`src/rtl/truth_table_sweeper.sv`:
```
// -----------------------------------------------------------------------------
// truth_table_sweeper
//
// Purpose:
//   Walks a combinational N_IN-input logic gate through every input vector in
//   ascending order. For each vector it holds dut_in for SETTLE_CYCLES cycles,
//   then samples dut_out on SAMPLES consecutive cycles. The final sample of
//   each vector is written into an observed truth table in hex-ID order.
//   Vector i lands at bit 2**N_IN-1-i, so gate ID 0xC0 means "output high for
//   inputs 000 and 001 only". The observed table is compared against an
//   expected table that is latched when the sweep starts.
//
// Ports:
//   clk       in   single clock
//   rst_n     in   synchronous, active-low reset
//   start     in   one-cycle sweep request, honoured only in IDLE
//   abort     in   stop the sweep; return to IDLE without a done pulse
//   expected  in   expected truth table (hex-ID order), latched on start
//   dut_out   in   output of the gate under test
//   dut_in    out  input vector driven to the gate
//   busy      out  high while settling or sampling
//   done      out  one-cycle pulse when a sweep completes
//   observed  out  captured truth table (hex-ID order)
//   mismatch  out  observed XOR latched expected, per vector
//   unstable  out  vectors whose samples disagreed with the first sample
//   pass      out  mismatch==0 and unstable==0; valid from done to next start
// -----------------------------------------------------------------------------
module truth_table_sweeper #(
    parameter int N_IN          = 3,
    parameter int SETTLE_CYCLES = 4,   // 1..255
    parameter int SAMPLES       = 2    // 1..15
) (
    input  logic                 clk,
    input  logic                 rst_n,
    input  logic                 start,
    input  logic                 abort,
    input  logic [2**N_IN-1:0]   expected,
    input  logic                 dut_out,
    output logic [N_IN-1:0]      dut_in,
    output logic                 busy,
    output logic                 done,
    output logic [2**N_IN-1:0]   observed,
    output logic [2**N_IN-1:0]   mismatch,
    output logic [2**N_IN-1:0]   unstable,
    output logic                 pass
);

    localparam int W = 2**N_IN;

    localparam logic [7:0]      SETTLE_LAST = 8'(SETTLE_CYCLES - 1);
    localparam logic [3:0]      SAMPLE_LAST = 4'(SAMPLES - 1);
    localparam logic [N_IN-1:0] IDX_LAST    = {N_IN{1'b1}};

    typedef enum logic [1:0] {
        S_IDLE   = 2'd0,
        S_SETTLE = 2'd1,
        S_SAMPLE = 2'd2,
        S_DONE   = 2'd3
    } state_t;

    state_t            state_q, state_d;
    logic [N_IN-1:0]   idx_q, idx_d;
    logic [N_IN-1:0]   dut_in_q, dut_in_d;
    logic [7:0]        settle_cnt_q, settle_cnt_d;
    logic [3:0]        sample_cnt_q, sample_cnt_d;
    logic              ref_q, ref_d;
    logic [W-1:0]      exp_q, exp_d;
    logic [W-1:0]      observed_q, observed_d;
    logic [W-1:0]      mismatch_q, mismatch_d;
    logic [W-1:0]      unstable_q, unstable_d;
    logic              pass_q, pass_d;

    // Shared decode terms.
    logic              start_ok;
    logic              settle_last;
    logic              sample_last;
    logic              idx_last;
    logic              exp_bit;
    logic [W-1:0]      vec_mask;

    // Sweep only begins when abort is not asserted in the same cycle.
    assign start_ok    = start && !abort;
    assign settle_last = (settle_cnt_q == SETTLE_LAST);
    assign sample_last = (sample_cnt_q == SAMPLE_LAST);
    assign idx_last    = (idx_q == IDX_LAST);

    // One-hot mask of the truth-table bit owned by the current vector.
    // Hex-ID order places vector i at bit W-1-i.
    generate
        for (genvar gi = 0; gi < W; gi++) begin : g_mask
            assign vec_mask[gi] = (idx_q == N_IN'(W - 1 - gi));
        end
    endgenerate

    assign exp_bit = |(exp_q & vec_mask);

    // -------------------------------------------------------------------------
    // State register and datapath registers
    // -------------------------------------------------------------------------
    always_ff @(posedge clk) begin
        if (!rst_n) begin
            state_q      <= S_IDLE;
            idx_q        <= '0;
            dut_in_q     <= '0;
            settle_cnt_q <= '0;
            sample_cnt_q <= '0;
            ref_q        <= 1'b0;
            exp_q        <= '0;
            observed_q   <= '0;
            mismatch_q   <= '0;
            unstable_q   <= '0;
            pass_q       <= 1'b0;
        end else begin
            state_q      <= state_d;
            idx_q        <= idx_d;
            dut_in_q     <= dut_in_d;
            settle_cnt_q <= settle_cnt_d;
            sample_cnt_q <= sample_cnt_d;
            ref_q        <= ref_d;
            exp_q        <= exp_d;
            observed_q   <= observed_d;
            mismatch_q   <= mismatch_d;
            unstable_q   <= unstable_d;
            pass_q       <= pass_d;
        end
    end

    // -------------------------------------------------------------------------
    // Next-state logic
    // -------------------------------------------------------------------------
    always_comb begin
        state_d = state_q;
        case (state_q)
            S_IDLE: begin
                if (start_ok) begin
                    state_d = S_SETTLE;
                end
            end
            S_SETTLE: begin
                if (abort) begin
                    state_d = S_IDLE;
                end else if (settle_last) begin
                    state_d = S_SAMPLE;
                end
            end
            S_SAMPLE: begin
                if (abort) begin
                    state_d = S_IDLE;
                end else if (sample_last) begin
                    state_d = idx_last ? S_DONE : S_SETTLE;
                end
            end
            S_DONE: begin
                state_d = S_IDLE;
            end
            default: begin
                state_d = S_IDLE;
            end
        endcase
    end

    // -------------------------------------------------------------------------
    // Datapath next-value logic (counters, vector, captured results)
    // -------------------------------------------------------------------------
    always_comb begin
        idx_d        = idx_q;
        dut_in_d     = dut_in_q;
        settle_cnt_d = settle_cnt_q;
        sample_cnt_d = sample_cnt_q;
        ref_d        = ref_q;
        exp_d        = exp_q;
        observed_d   = observed_q;
        mismatch_d   = mismatch_q;
        unstable_d   = unstable_q;
        pass_d       = pass_q;

        case (state_q)
            S_IDLE: begin
                if (start_ok) begin
                    exp_d        = expected;
                    observed_d   = '0;
                    mismatch_d   = '0;
                    unstable_d   = '0;
                    pass_d       = 1'b0;
                    idx_d        = '0;
                    dut_in_d     = '0;
                    settle_cnt_d = '0;
                    sample_cnt_d = '0;
                end
            end

            S_SETTLE: begin
                if (abort) begin
                    dut_in_d = '0;
                    pass_d   = 1'b0;
                end else if (settle_last) begin
                    settle_cnt_d = '0;
                    sample_cnt_d = '0;
                end else begin
                    settle_cnt_d = settle_cnt_q + 8'd1;
                end
            end

            S_SAMPLE: begin
                if (abort) begin
                    // Partial results are deliberately left untouched.
                    dut_in_d = '0;
                    pass_d   = 1'b0;
                end else begin
                    sample_cnt_d = sample_cnt_q + 4'd1;

                    // First sample is the reference; later ones are only
                    // compared against it.
                    if (sample_cnt_q == 4'd0) begin
                        ref_d = dut_out;
                    end else if (dut_out != ref_q) begin
                        unstable_d = unstable_q | vec_mask;
                    end

                    if (sample_last) begin
                        observed_d = (observed_q & ~vec_mask)
                                   | (dut_out ? vec_mask : '0);
                        mismatch_d = (mismatch_q & ~vec_mask)
                                   | ((dut_out ^ exp_bit) ? vec_mask : '0);
                        sample_cnt_d = '0;

                        if (idx_last) begin
                            // Verdict uses the values being written this edge,
                            // so the last vector is included.
                            dut_in_d = '0;
                            pass_d   = (mismatch_d == '0) && (unstable_d == '0);
                        end else begin
                            idx_d        = idx_q + 1'b1;
                            dut_in_d     = idx_q + 1'b1;
                            settle_cnt_d = '0;
                        end
                    end
                end
            end

            S_DONE: begin
                dut_in_d = '0;
            end

            default: begin
                dut_in_d = '0;
            end
        endcase
    end

    // -------------------------------------------------------------------------
    // Output decode
    // -------------------------------------------------------------------------
    always_comb begin
        busy = 1'b0;
        done = 1'b0;
        case (state_q)
            S_SETTLE: busy = 1'b1;
            S_SAMPLE: busy = 1'b1;
            S_DONE:   done = 1'b1;
            default: begin
                busy = 1'b0;
                done = 1'b0;
            end
        endcase
    end

    assign dut_in   = dut_in_q;
    assign observed = observed_q;
    assign mismatch = mismatch_q;
    assign unstable = unstable_q;
    assign pass     = pass_q;

endmodule

```
`config.mk`:
```
export PLATFORM = asap7
export DESIGN_NAME = truth_table_sweeper
export DESIGN_NICKNAME = d
export VERILOG_FILES = /design/src/rtl/truth_table_sweeper.sv
export SDC_FILE = /design/constraint.sdc
export NUM_CORES = 1
export LEC_CHECK = 0
export ABC_CLOCK_PERIOD_IN_PS = 220
export BUFFER_PORTS_ARGS = -buffer_cell BUFx2_ASAP7_75t_R
export CORE_UTILIZATION = 57
export CORNER = BC
export DETAILED_ROUTE_END_ITERATION = 16
export PLACE_DENSITY = 0.83
export REMOVE_ABC_BUFFERS = 1
export SYNTH_ARGS = -nofsm -noshare
export SYNTH_HDL_FRONTEND = slang
export SYNTH_SLANG_ARGS = --single-unit
```
`constraint.sdc`:
```
# times in ps, capacitances in fF
create_clock -name clk -period 220 [get_ports clk]
set_input_delay 22 -clock clk [delete_from_list [all_inputs] [get_ports clk]]
set_output_delay 22 -clock clk [all_outputs]
set_load 1 [all_outputs]
```
# Yosys cells after proc, flatten, opt, wreduce, memory -nomap -nowiden
# Index checks and enable logic that the tools add are counted.
[totals]
input_bits = 13
elab_cells = 120
ff_bits = 54
output_inout_bits = 30
[classes]
reduce_logical = 22
n_addsub = 3
bitwise_logic = 9
n_eq_ne = 23
muxes = 52
[op_table]
columns = ["cell", "count"]
rows = [
  ["$mux 8", 17],
  ["$pmux 8 s2", 3],
  ["$and 8x8->8", 3],
  ["$mux 3", 8],
  ["$or 8x8->8", 3],
  ["$pmux 8 s3", 1],
  ["$mux 4", 5],
  ["$logic_not 8->1", 2],
  ["$reduce_and 5->1", 3],
  ["$ne 2x2->1 const B", 7],
  ["$eq 3x3->1 const B", 4],
  ["$mux 2", 6],
  ["$pmux 3 s4", 1],
  ["$pmux 4 s3", 1],
  ["$reduce_and 3->1", 4],
  ["$ne 3x3->1 const B", 3],
  ["$add 8x1->8 const B", 1],
  ["$eq 8x2->1 const B", 1],
  ["$not 8->8", 1],
  ["$pmux 2 s4", 1],
  ["$reduce_or 8->1", 1],
  ["$mux 1", 7],
  ["$eq 3x2->1 const B", 2],
  ["$pmux 3 s2", 1],
  ["21 further kinds", 23],
]

# Depth between registers and ports, before layout
# Gate-level depths: netlist of run 1.
[logic_depth]
word_depth = 12
mapped_depth = 8
depth_no_buf = 6

# Least setup slack after synthesis of run 1
# Ideal clock, no wire load.
[synth_timing]
path_kind = "register to register"
start = "register idx_q[1]"
end = "register settle_cnt_q[6]"
slack_ps = 16.2
synth_period_minus_slack_ps = 203.8
stages_incl_launch_ff = 8
path_buffers = 1
t_arrival_ps = 188.8
path_cell_list = "DFFHQNx1 > BUFx6f > OR3x2 > AND5x1 > OAI21x1 > OR2x6 > OA211x2 > OA21x2"
[synth_via]
elab_chain_len = 3
[synth_rtl]
columns = ["element", "line_no", "source"]
rows = [
  ["start: declaration", "62", "logic [N_IN-1:0] idx_q, idx_d;"],
  ["start signal: assignment", "115", "idx_q <= idx_d;"],
  ["$eq 3x3->1", "85", "assign idx_last = (idx_q == IDX_LAST);"],
  ["$ne 2x2->1 (no line)", "-", ""],
  ["$reduce_and 6->1 (no line)", "-", ""],
  ["end signal: assignment", "117", "settle_cnt_q <= settle_cnt_d;"],
  ["end: declaration", "64", "logic [7:0] settle_cnt_q, settle_cnt_d;"],
]
# Every way passes these cells.
# A chain may end at the register's enable or synchronous reset.

# Final worst setup path of run 1
[layout_timing]
start = "register idx_q[0]"
end = "register mismatch_q[5] (netlist: mismatch[5])"
[layout_via]
elab_chain_len = 9
elab_cells_between_ends = 18
[layout_rtl]
columns = ["element", "line_no", "source"]
rows = [
  ["$eq 3x3->1, or another cell as far along", "91", "assign vec_mask[gi] = (idx_q == N_IN'(W - 1 - gi));"],
  ["$and 8x8->8", "95", "assign exp_bit = |(exp_q & vec_mask);"],
  ["$reduce_or 8->1", "95", ""],
  ["$xor 1x1->1", "224", "| ((dut_out ^ exp_bit) ? vec_mask : '0);"],
  ["$mux 8", "224", ""],
  ["$or 8x8->8 *", "224", ""],
  ["$mux 8 *", "220", "if (sample_last) begin"],
  ["$mux 8 *", "205", "if (abort) begin"],
  ["$pmux 8 s2 *", "177", "case (state_q)"],
  ["end signal: assignment", "122", "mismatch_q <= mismatch_d;"],
  ["end: declaration", "69", "logic [W-1:0] mismatch_q, mismatch_d;"],
]
# Every way passes the cells marked *; elsewhere a longest branch is shown, timed or not. The select of a mux whose other input is x is not followed.

==> results of run 1 <==
[layout by cell type (no fill, tap or decap), types with 2 or more instances in the layout]
cell      netlist  final
OR3x1           9      9
XOR2x1          2      2
NOR2x1         15     15
AOI21x1         2      2
BUFx2           9     55
BUFx6f          2      2
XOR2x2          3      3
OA21x2         23     23
OA211x2        29     29
AO21x1         20     20
AO32x1          9      9
DFFHQNx1       54     54
AND4x1         10     10
NAND2x1        28     28
INVx1          37     37
AND5x1          2      2
OAI21x1         9      9
AND2x2         26     26
INVx3           0      2
BUFx3           9     23
AND3x1         22     22
OR2x2           5      5
INVx2           4      4
OR4x1           5      5
AND3x2          2      2
AO22x1          2      2
[cell families after synthesis]
group / share of synthesized area, %
flops: 36.64
xor+xnor: 2.307
simple gates: 27.92
buf+inv: 8.616
compound gates: 24.53
[flip-flops by register name, summed over array words and instances, names as in the netlist]
name and cells:
sample_cnt_q 4, settle_cnt_q 8, mismatch 8, ref_q 1, idx_q 3, state_q 2
pass 1, unstable 8, exp_q 8, observed 8, dut_in 3
[worst max-delay path: stages (launching register included)]
cell	delay [ps]
DFFHQNx1	50
BUFx6f	21
NAND2x1	7
OA211x2	27
AO221x1	26
OAI21x1	27
AND4x1	27
OA21x2	16
[where the power goes]
part / switching (mW) / internal, mW
registers: 0.00835 / 0.382
logic: 0.0616 / 0.0551
clock network: 0.122 / 0.0478
[layer usage]
metal,up-vias,routed length (um),global-route usage [%]
M7,-,0,0
M6,0,0,0
M1,1329,-,-
M5,0,28,2.663
M3,231,397,17.50
M2,1724,322,21.76
M4,29,107,3.534
[through the flow]
step,setup WS (ps),setup TNS (ps),instance area (um2)
final,9.035,0,49.51
after global routing,1.875,0,49.51
after CTS,10.80,0,49.51
after detailed placement,11.78,0,48.30
after global placement,15.43,0,48.30
after floorplan,-72.63,-1279,41.13
[layout make-up]
class / instances / area [um2] / area share (%)
Inverter: 41 / 1.852 / 3.740
Clock inverter: 2 / 0.1458 / 0.2945
Clock buffer: 6 / 0.4811 / 0.9717
Multi-Input combinational cell: 233 / 23.53 / 47.53
Tap cell: 62 / 1.808 / 3.651
Timing Repair Buffer: 75 / 5.949 / 12.01
Sequential cell: 54 / 15.75 / 31.80
[what timing repair did]
action,4_1_cts,5_1_grt
resized for setup,0,0
hold buffers,8,0
hold endpoints to repair,8,0
setup endpoints to repair,0,0
[Yosys cell counts (all sizes together)]
cell and number:
AO22 2, OR3 10, AND4 10, OAI22 1, AND3 24, XOR2 5
INV 41, BUF 21, AO21 20, AND5 2, OA21 23, DFFHQN 54
XNOR2 1, OA211 29, OR4 5, OAI21 9, OR2 6, NAND2 29
OA222 1, NOR2 15, AOI21 2, AND2 27, AO221 1, AO32 9
NAND3 1, OR5 1
[how the worst max path moves through the flow]
| stage | slack (ps) | end | cells after the start |
|---|---|---|---|
| 3_3_place_gp | 15 | mismatch[2]$_SDFFE_PN0P_ | 7 |
| 5_1_grt | 2 | mismatch[5]$_SDFFE_PN0P_ | 7 |
| 2_1_floorplan | -73 | mismatch[3]$_SDFFE_PN0P_ | 6 |
| 6_report | 9 | mismatch[5]$_SDFFE_PN0P_ | 7 |
| 3_5_place_dp | 12 | mismatch[5]$_SDFFE_PN0P_ | 7 |
| 4_1_cts | 11 | mismatch[5]$_SDFFE_PN0P_ | 7 |
==> impl_results.md, run 1 <==
* WP data required at 256 ps
* Synth Warn # at 1
* FILL cells at 398
* Worst-path clk slew at 36 ps
* Yosys reg bits at 54
* RSZ-0062 raised after global routing: false
* Total global-route track usage at 9.296%
* Max Clk Rate at 4740 MHz
* Placed insts at 457
* Power, Total at 676.9 uW
* Cell taking the most area after synthesis: DFFHQNx1
* Cells after Synth at 349
* # rows at 31
* Final Non-Filler Cells at 473
* Final Hold Fails at 0
* Vias/cell at 7.004
* Final Util at 68.47%
* I/O pins at 43
* Root Driver: BUFx2
* Die area at 114.1 um2
* DP HPWL at 631.5 um
* Core area at 72.32 um2
* Hold Crit Endpoint: exp_q[1]$_SDFFE_PN0P_
* Clk sinks at 54
* VDD IR max at 0.003476 V
* Antenna diodes at 0
* R2r setup slk at 9 ps
* PortBufs at 42
* Vias at 3313
* Reg-to-reg startpoint: idx_q[0]$_SDFFE_PN0P_
* Total Wirelength at 856 um
* Worst Reg-to-Reg Cells at 7
* Area grow syn2layout at 15.20%
* Seq/Total Area, Yosys at 36.64%
* Proportion of layout cells with a drive suffix above 1 at 44.04%
* Syn_area_per_cell at 0.1232 um2
* Pwr dens at 13670 mW/mm2
* TritonCTS clock tree: done
* Clk_skew at 4.180 ps
* Area contributors post-synth: DFFHQNx1 37%, OA211x2 7.9%, NAND2x1 5.7%, OA21x2 5.5%, AND2x2 5.3%
* CP endpoint kind: register
* Leakage at 34.48 nW
* Clk Latency, worst-skew pair at 44 ps
* Starting density of the core at 59.44%
* Worst hold path type: in2reg
* Setup-failing EPs final at 0
* CTS buffer count at 5
* Least-Margin Pin Slew at 77.36 ps
* Worst path arrival time at 246 ps
* First-pass GRT wire length at 1368 um
* Syn Std Cell Area at 42.98 um2
* Crit path kind: reg2reg
* Initial drt markers at 85
* Setup crit start kind: register
* Slew Viols, Final at 0
* Max Root-Sink Buffers at 2
* CP Launch Point: idx_q[0]$_SDFFE_PN0P_
* Number of remaining DRC errors at 0
* Die height at 10.68 um
* Crit-path max FO at 15
* H-tree Lvls at 2
* Routed len/inst at 1.810 um
* Share of the synthesized area in the top cell type at 36.64%
* Die X at 10.68 um
* Layout Nets at 423
* Post-synth cell types at 36
* Max Cap Viol at 0
* Hold path depth at 3
* Number of routed nets with antenna violations at 0
* Pre-Repair DR Iteration Count at 4
* Largest net degree at the start of global routing at 43
* Worst R2R End: mismatch[5]$_SDFFE_PN0P_
* Postcts setup bufs at 0
* Routability congestion estimate at 0.5712
* Vias in the first global route at 2985
* Minimum clock period at 211.0 ps
* Slew margin rel. at 75.82%
* WHS at 7.424 ps
* Hold wc startpoint: expected[1]
* Overflow left after global routing at 0
* Fin crit share at 95.89%
* Status: completed
Power figures use the tool's default switching activity.
==> run 2: changes to the inputs <==
--- a/config.mk
+++ b/config.mk
@@ -7,10 +7,12 @@
 export LEC_CHECK = 0
 export ABC_CLOCK_PERIOD_IN_PS = 220
 export BUFFER_PORTS_ARGS = -buffer_cell BUFx2_ASAP7_75t_R
+export CORE_ASPECT_RATIO = 1.75
 export CORE_UTILIZATION = 57
 export CORNER = BC
 export DETAILED_ROUTE_END_ITERATION = 16
 export PLACE_DENSITY = 0.83
+export RECOVER_POWER = 25
 export REMOVE_ABC_BUFFERS = 1
 export SYNTH_ARGS = -nofsm -noshare
 export SYNTH_HDL_FRONTEND = slang
==> run 2 against run 1 <==
Net effect:
- setup slack better by 2.0 ps
- count of clock-buffer cells in the layout grew 1
- global-route usage rose by 0.060 points
- critical path type unchanged
==> impl_results.md, run 2 (synthesized netlist as in run 1, its figures left out) <==
* Commonest non-fill, non-tap cell in the layout: DFFHQNx1
* Worst Reg-to-Reg Cells at 6
* Die area at 115.5 um2
* CP Launch Point: idx_q[2]$_SDFFE_PN0P_
* Crit path kind: reg2reg
* Slew Viols, Final at 0
* Minimum clock period at 209.0 ps
* Worst path arrival time at 246 ps
* CTS buffer count at 5
* Status: completed
* Routability congestion estimate at 0.5342
* M4 Use GR at 1.844%
* Fin crit share at 94.98%
* Proportion of layout cells with a drive suffix above 1 at 43.90%
* Leakage at 34.58 nW
* Antenna diodes at 0
* Max Clk Rate at 4786 MHz
* Finished Cell Area at 50.17 um2
* GRT busiest layer: M3
* Slew margin rel. at 77.17%
* M3 Use GR at 22.59%
* Total Wirelength at 867 um
* H-tree Lvls at 2
* TritonCTS clock tree: done
* Worst-path clk slew at 21 ps
* Max Cap Viol at 0
* Crit-path cells: OR3x2 > AND5x1 > OAI21x1 > OR2x6 > OA211x2 > OA21x2
* CP endpoint kind: register
* Post-CTS Resized at 0
* Placed cell area at 48.86 um2
* Starting density of the core at 58.01%
* Number of routed nets with antenna violations at 0
* RSZ-0062 raised after global routing: false
* Clk_skew at 2.748 ps
* Worst R2R End: settle_cnt_q[6]$_SDFFE_PN0P_
* Largest net degree at the start of global routing at 43
* Setup-failing EPs final at 0
* Clk Latency, worst-skew pair at 44 ps
* VDD IR max at 0.004513 V
* Vias at 3281
* Total global-route track usage at 9.356%
* Least-Margin Pin Slew at 73.06 ps
* Multi-input logic area at 23.53 um2
* I/O pins at 43
* FILL cells at 425
* Clk sinks at 54
* Die height at 13.49 um
* Area grow syn2layout at 16.72%
* Pwr dens at 13790 mW/mm2
* Routed len/inst at 1.755 um
* WP data required at 257 ps
* Crit-path slowest cell: DFFHQNx1
* R2r setup slk at 11 ps
* Overflow left after global routing at 0
* Setup TNS at 0 ps
* Initial drt markers at 75
* Final Hold Fails at 0
* First-pass GRT wire length at 1407 um
* Final Util at 67.71%
* Worst hold path type: in2reg
* DP HPWL at 672.5 um
* Max Root-Sink Buffers at 2
* Pre-Repair DR Iteration Count at 3
* # rows at 42
* Sequential Area at 15.75 um2
* Die X at 8.564 um
* Core area at 74.10 um2
* Layout Nets at 422
* Vias in the first global route at 3091
* Crit-path max FO at 9
* Most frequent cells in the layout: 54 x DFFHQNx1, 52 x BUFx2, 37 x INVx1
* Reg-to-reg startpoint: idx_q[2]$_SDFFE_PN0P_
* Worst setup endpoint: settle_cnt_q[6]$_SDFFE_PN0P_
* CP max stage delay at 52 ps
* Root Driver: BUFx4
* M2 Usage GRT at 17.53%
* WHS at 7.775 ps
* Number of remaining DRC errors at 0
* PortBufs at 42
* Setup crit start kind: register
* Vias/cell at 6.642
[run 2: stage by stage]
stage / std cells / power, mW / worst slack [ps]
after detailed placement: 478 / 0.5175 / 10.80
after global placement: 478 / 0.5165 / 13.96
final: 494 / 0.6919 / 11.04
after CTS: 494 / 0.6920 / 12.75
after global routing: 494 / 0.7071 / 6.598
after floorplan: 328 / 0.4849 / -72.63
[run 2: worst max-delay path, delay by kind of cell (launching register included)]
kind / cells / cell delay, ps
flip-flops: 1 / 52
AND/OR/NAND/NOR: 3 / 85
AO/OA/AOI/OAI: 3 / 62
[run 2: power breakdown]
| group | total, mW | internal (mW) | switching (mW) |
|---|---|---|---|
| Sequential | 0.389 | 0.381 | 0.00805 |
| Clock | 0.186 | 0.0691 | 0.117 |
| Combinational | 0.117 | 0.0548 | 0.0619 |
[run 2: layout make-up]
cell class,instances,area share [%]
clock buffer,7,1.308
clock inverter,1,0.1453
inverter,41,3.691
multi-input combinational,233,46.90
sequential,54,31.39
tap,84,4.882
timing repair buffer,74,11.68
[run 2: how the worst min path moves through the flow]
stage                     start               endpoint  slack (ps)  cells past startpoint
floorplan                 rst_n  idx_q[1]$_SDFFE_PN0P_          21                      1
CTS                 expected[2]  exp_q[2]$_SDFFE_PN0P_           7                      3
finish              expected[5]  exp_q[5]$_SDFFE_PN0P_           8                      3
global route        expected[5]  exp_q[5]$_SDFFE_PN0P_           7                      3
detailed placement  expected[5]  exp_q[5]$_SDFFE_PN0P_          45                      2
global placement    expected[6]  exp_q[6]$_SDFFE_PN0P_          44                      2
[run 2: timing repair]
item / 4_1_cts / 5_1_grt
hold buffers: 8 / 0
endpoints found under the hold margin: 8 / 0
setup buffers: 0 / 0
[run 2: layer usage]
layer	vias up	wire, um
M7	-	0
M6	0	0
M5	0	26
M4	26	52
M3	151	498
M2	1778	290
M1	1326	-
==> run 3: changes to the inputs <==
--- a/config.mk
+++ b/config.mk
@@ -5,14 +5,13 @@
 export SDC_FILE = /design/constraint.sdc
 export NUM_CORES = 1
 export LEC_CHECK = 0
-export ABC_CLOCK_PERIOD_IN_PS = 220
+export ABC_CLOCK_PERIOD_IN_PS = 180
 export BUFFER_PORTS_ARGS = -buffer_cell BUFx2_ASAP7_75t_R
 export CORE_ASPECT_RATIO = 1.75
-export CORE_UTILIZATION = 57
+export CORE_UTILIZATION = 53
 export CORNER = BC
 export DETAILED_ROUTE_END_ITERATION = 16
-export PLACE_DENSITY = 0.83
-export RECOVER_POWER = 25
+export PLACE_DENSITY = 0.81
 export REMOVE_ABC_BUFFERS = 1
 export SYNTH_ARGS = -nofsm -noshare
 export SYNTH_HDL_FRONTEND = slang
==> constraint.sdc (replaced) <==
# times in ps, capacitances in fF
create_clock -name clk -period 180 [get_ports clk]
set_input_delay 18 -clock clk [delete_from_list [all_inputs] [get_ports clk]]
set_output_delay 18 -clock clk [all_outputs]
set_load 1 [all_outputs]
==> run 3 against run 2 <==
Net effect:
- the flow now finishes with violations (setup timing)
- clock skew increased by 1.1 ps
- fmax grew 6.6%
- critical path depth increased by 1
- wire length rose by 10%
- flip-flop and latch count unchanged
- non-clock buffer count rose by 58
- global-route usage grew 0.32 points
- largest power group unchanged
- highest routed layer unchanged
==> impl_results.md, run 3 (synthesized netlist as in run 1, its figures left out) <==
* Proportion of layout cells with a drive suffix above 1 at 53.83%
* Max Cap Viol at 0
* CP Launch Point: idx_q[0]$_SDFFE_PN0P_
* R2r setup slk at -16 ps
* Fin crit share at 108.9%
* Minimum clock period at 196.1 ps
* TritonCTS clock tree: done
* Largest net degree at the start of global routing at 43
* CP endpoint kind: register
* Worst Reg-to-Reg Cells at 7
* Number of routed nets with antenna violations at 0
* Status: finished, violations left
* Worst R2R End: mismatch[5]$_SDFFE_PN0P_
* Root Driver: BUFx4
* Routed len/inst at 1.723 um
* Clk_skew at 3.894 ps
* Reg-to-reg startpoint: idx_q[0]$_SDFFE_PN0P_
* Pwr dens at 16910 mW/mm2
* Setup-failing EPs final at 17
* Antenna diodes at 0
* Vias at 3593
* I/O pins at 43
* Total global-route track usage at 9.673%
* Dpl ws at -23.83 ps
* Worst setup endpoint: mismatch[5]$_SDFFE_PN0P_
* Vias/cell at 6.462
* CP dominant cell by count: OAI21x1
* Worst path arrival time at 235 ps
* Slew Viols, Final at 0
* Crit-path slowest cell: DFFHQNx2
* Crit-path max FO at 5
* FILL cells at 389
* WP data required at 219 ps
* First-pass GRT wire length at 1535 um
* CP max stage delay at 52 ps
* PortBufs at 42
* Starting density of the core at 54.85%
* Max Root-Sink Buffers at 2
* Layout Nets at 482
* Die area at 122.5 um2
* Crit-path cells: BUFx6f > OR2x2 > OAI21x1 > AO32x2 > OAI21x1 > AND4x1 > OA21x2
* Final Hold Fails at 0
* Die X at 8.807 um
* Slew margin rel. at 74.82%
* H-tree Lvls at 2
* Buf+Inv Stages, Crit Path at 1
* Final worst slack at -16.10 ps
* Clk sinks at 54
* Vias in the first global route at 3403
* Pre-Repair DR Iteration Count at 3
* CTS buffer count at 5
* Leakage at 44.33 nW
* Die height at 13.91 um
* Violated checks: setup timing
* Crit path kind: reg2reg
* Most frequent cells in the layout: 64 x BUFx3, 51 x DFFHQNx1, 51 x BUFx2
* Clk Latency, worst-skew pair at 46 ps
* Initial drt markers at 74
* Routability congestion estimate at 0.5293
* Core area at 78.37 um2
* RSZ-0062 raised after global routing: true
* Setup crit start kind: register
* DP HPWL at 709.8 um
* Commonest non-fill, non-tap cell in the layout: BUFx3
* VDD IR max at 0.005793 V
* Total Wirelength at 958 um
* Overflow left after global routing at 0
* Largest delay share family, worst path: compound AO/OA/AOI/OAI gates
* Least-Margin Pin Slew at 80.58 ps
* Number of remaining DRC errors at 0
* Worst-path clk slew at 25 ps
* WHS at 1.261 ps
* Area grow syn2layout at 34.09%
* Max Clk Rate at 5100 MHz
* Crit. path cell count at 7
* Worst hold path type: in2reg
* # rows at 43
## run 3: power breakdown
part | internal (mW) | switching, mW
registers | 0.466 | 0.00908
clock network | 0.151 | 0.165
logic | 0.0953 | 0.0879
total | 0.713 | 0.262
## run 3: routing by layer
metal | routed length, um | track usage [%]
M2 | 313 | 18.17
M3 | 545 | 23.02
M4 | 75 | 2.503
M5 | 24 | 2.469
M6 | 0 | 0
M7 | 0 | 0
## run 3: through the flow
step	cells	TNS (ps)	utilization [%]	power [mW]	cell area (um2)
floorplan	328	-2854	-	0.5927	41.13
global placement	522	-266.6	67.48	0.6473	52.88
detailed placement	522	-343.4	67.48	0.6492	52.88
CTS	547	-141.3	71.50	0.9602	56.03
global route	556	-223.1	73.54	0.9946	57.63
finish	556	-137.4	73.54	0.9745	57.63
## run 3: how the worst min path moves through the flow
stage | slack (ps) | depth (start not counted) | startpoint | end
2_1_floorplan | 17 | 1 | rst_n | idx_q[1]$_SDFFE_PN0P_
3_3_place_gp | 40 | 2 | expected[3] | exp_q[3]$_SDFFE_PN0P_
3_5_place_dp | 41 | 2 | expected[4] | exp_q[4]$_SDFFE_PN0P_
4_1_cts | 1 | 3 | expected[4] | exp_q[4]$_SDFFE_PN0P_
5_1_grt | 0.02 | 3 | expected[3] | exp_q[3]$_SDFFE_PN0P_
6_report | 1 | 3 | expected[7] | exp_q[7]$_SDFFE_PN0P_
## run 3: worst min-delay path: stages
cell and delay (ps):
BUFx2 10, BUFx2 12, OA211x2 21
## run 3: area by class of cell
| cell class | count | area, um2 | share of cell area, % |
|---|---|---|---|
| clock inverters | 2 | 0.2187 | 0.3795 |
| well taps | 86 | 2.508 | 4.351 |
| repair buffers | 132 | 11.74 | 20.36 |
| multi-input cells | 235 | 24.55 | 42.60 |
| inverters | 41 | 1.881 | 3.263 |
| clock buffers | 6 | 0.9477 | 1.644 |
| flip-flops and latches | 54 | 15.79 | 27.40 |
## run 3: timing repair
action,4_1_cts,5_1_grt
gates cloned,2,0
setup buffers,7,6
setup endpoints to repair,22,42
resized for setup,12,22
hold buffers,8,3
pin swaps,18,17
hold endpoints to repair,8,3
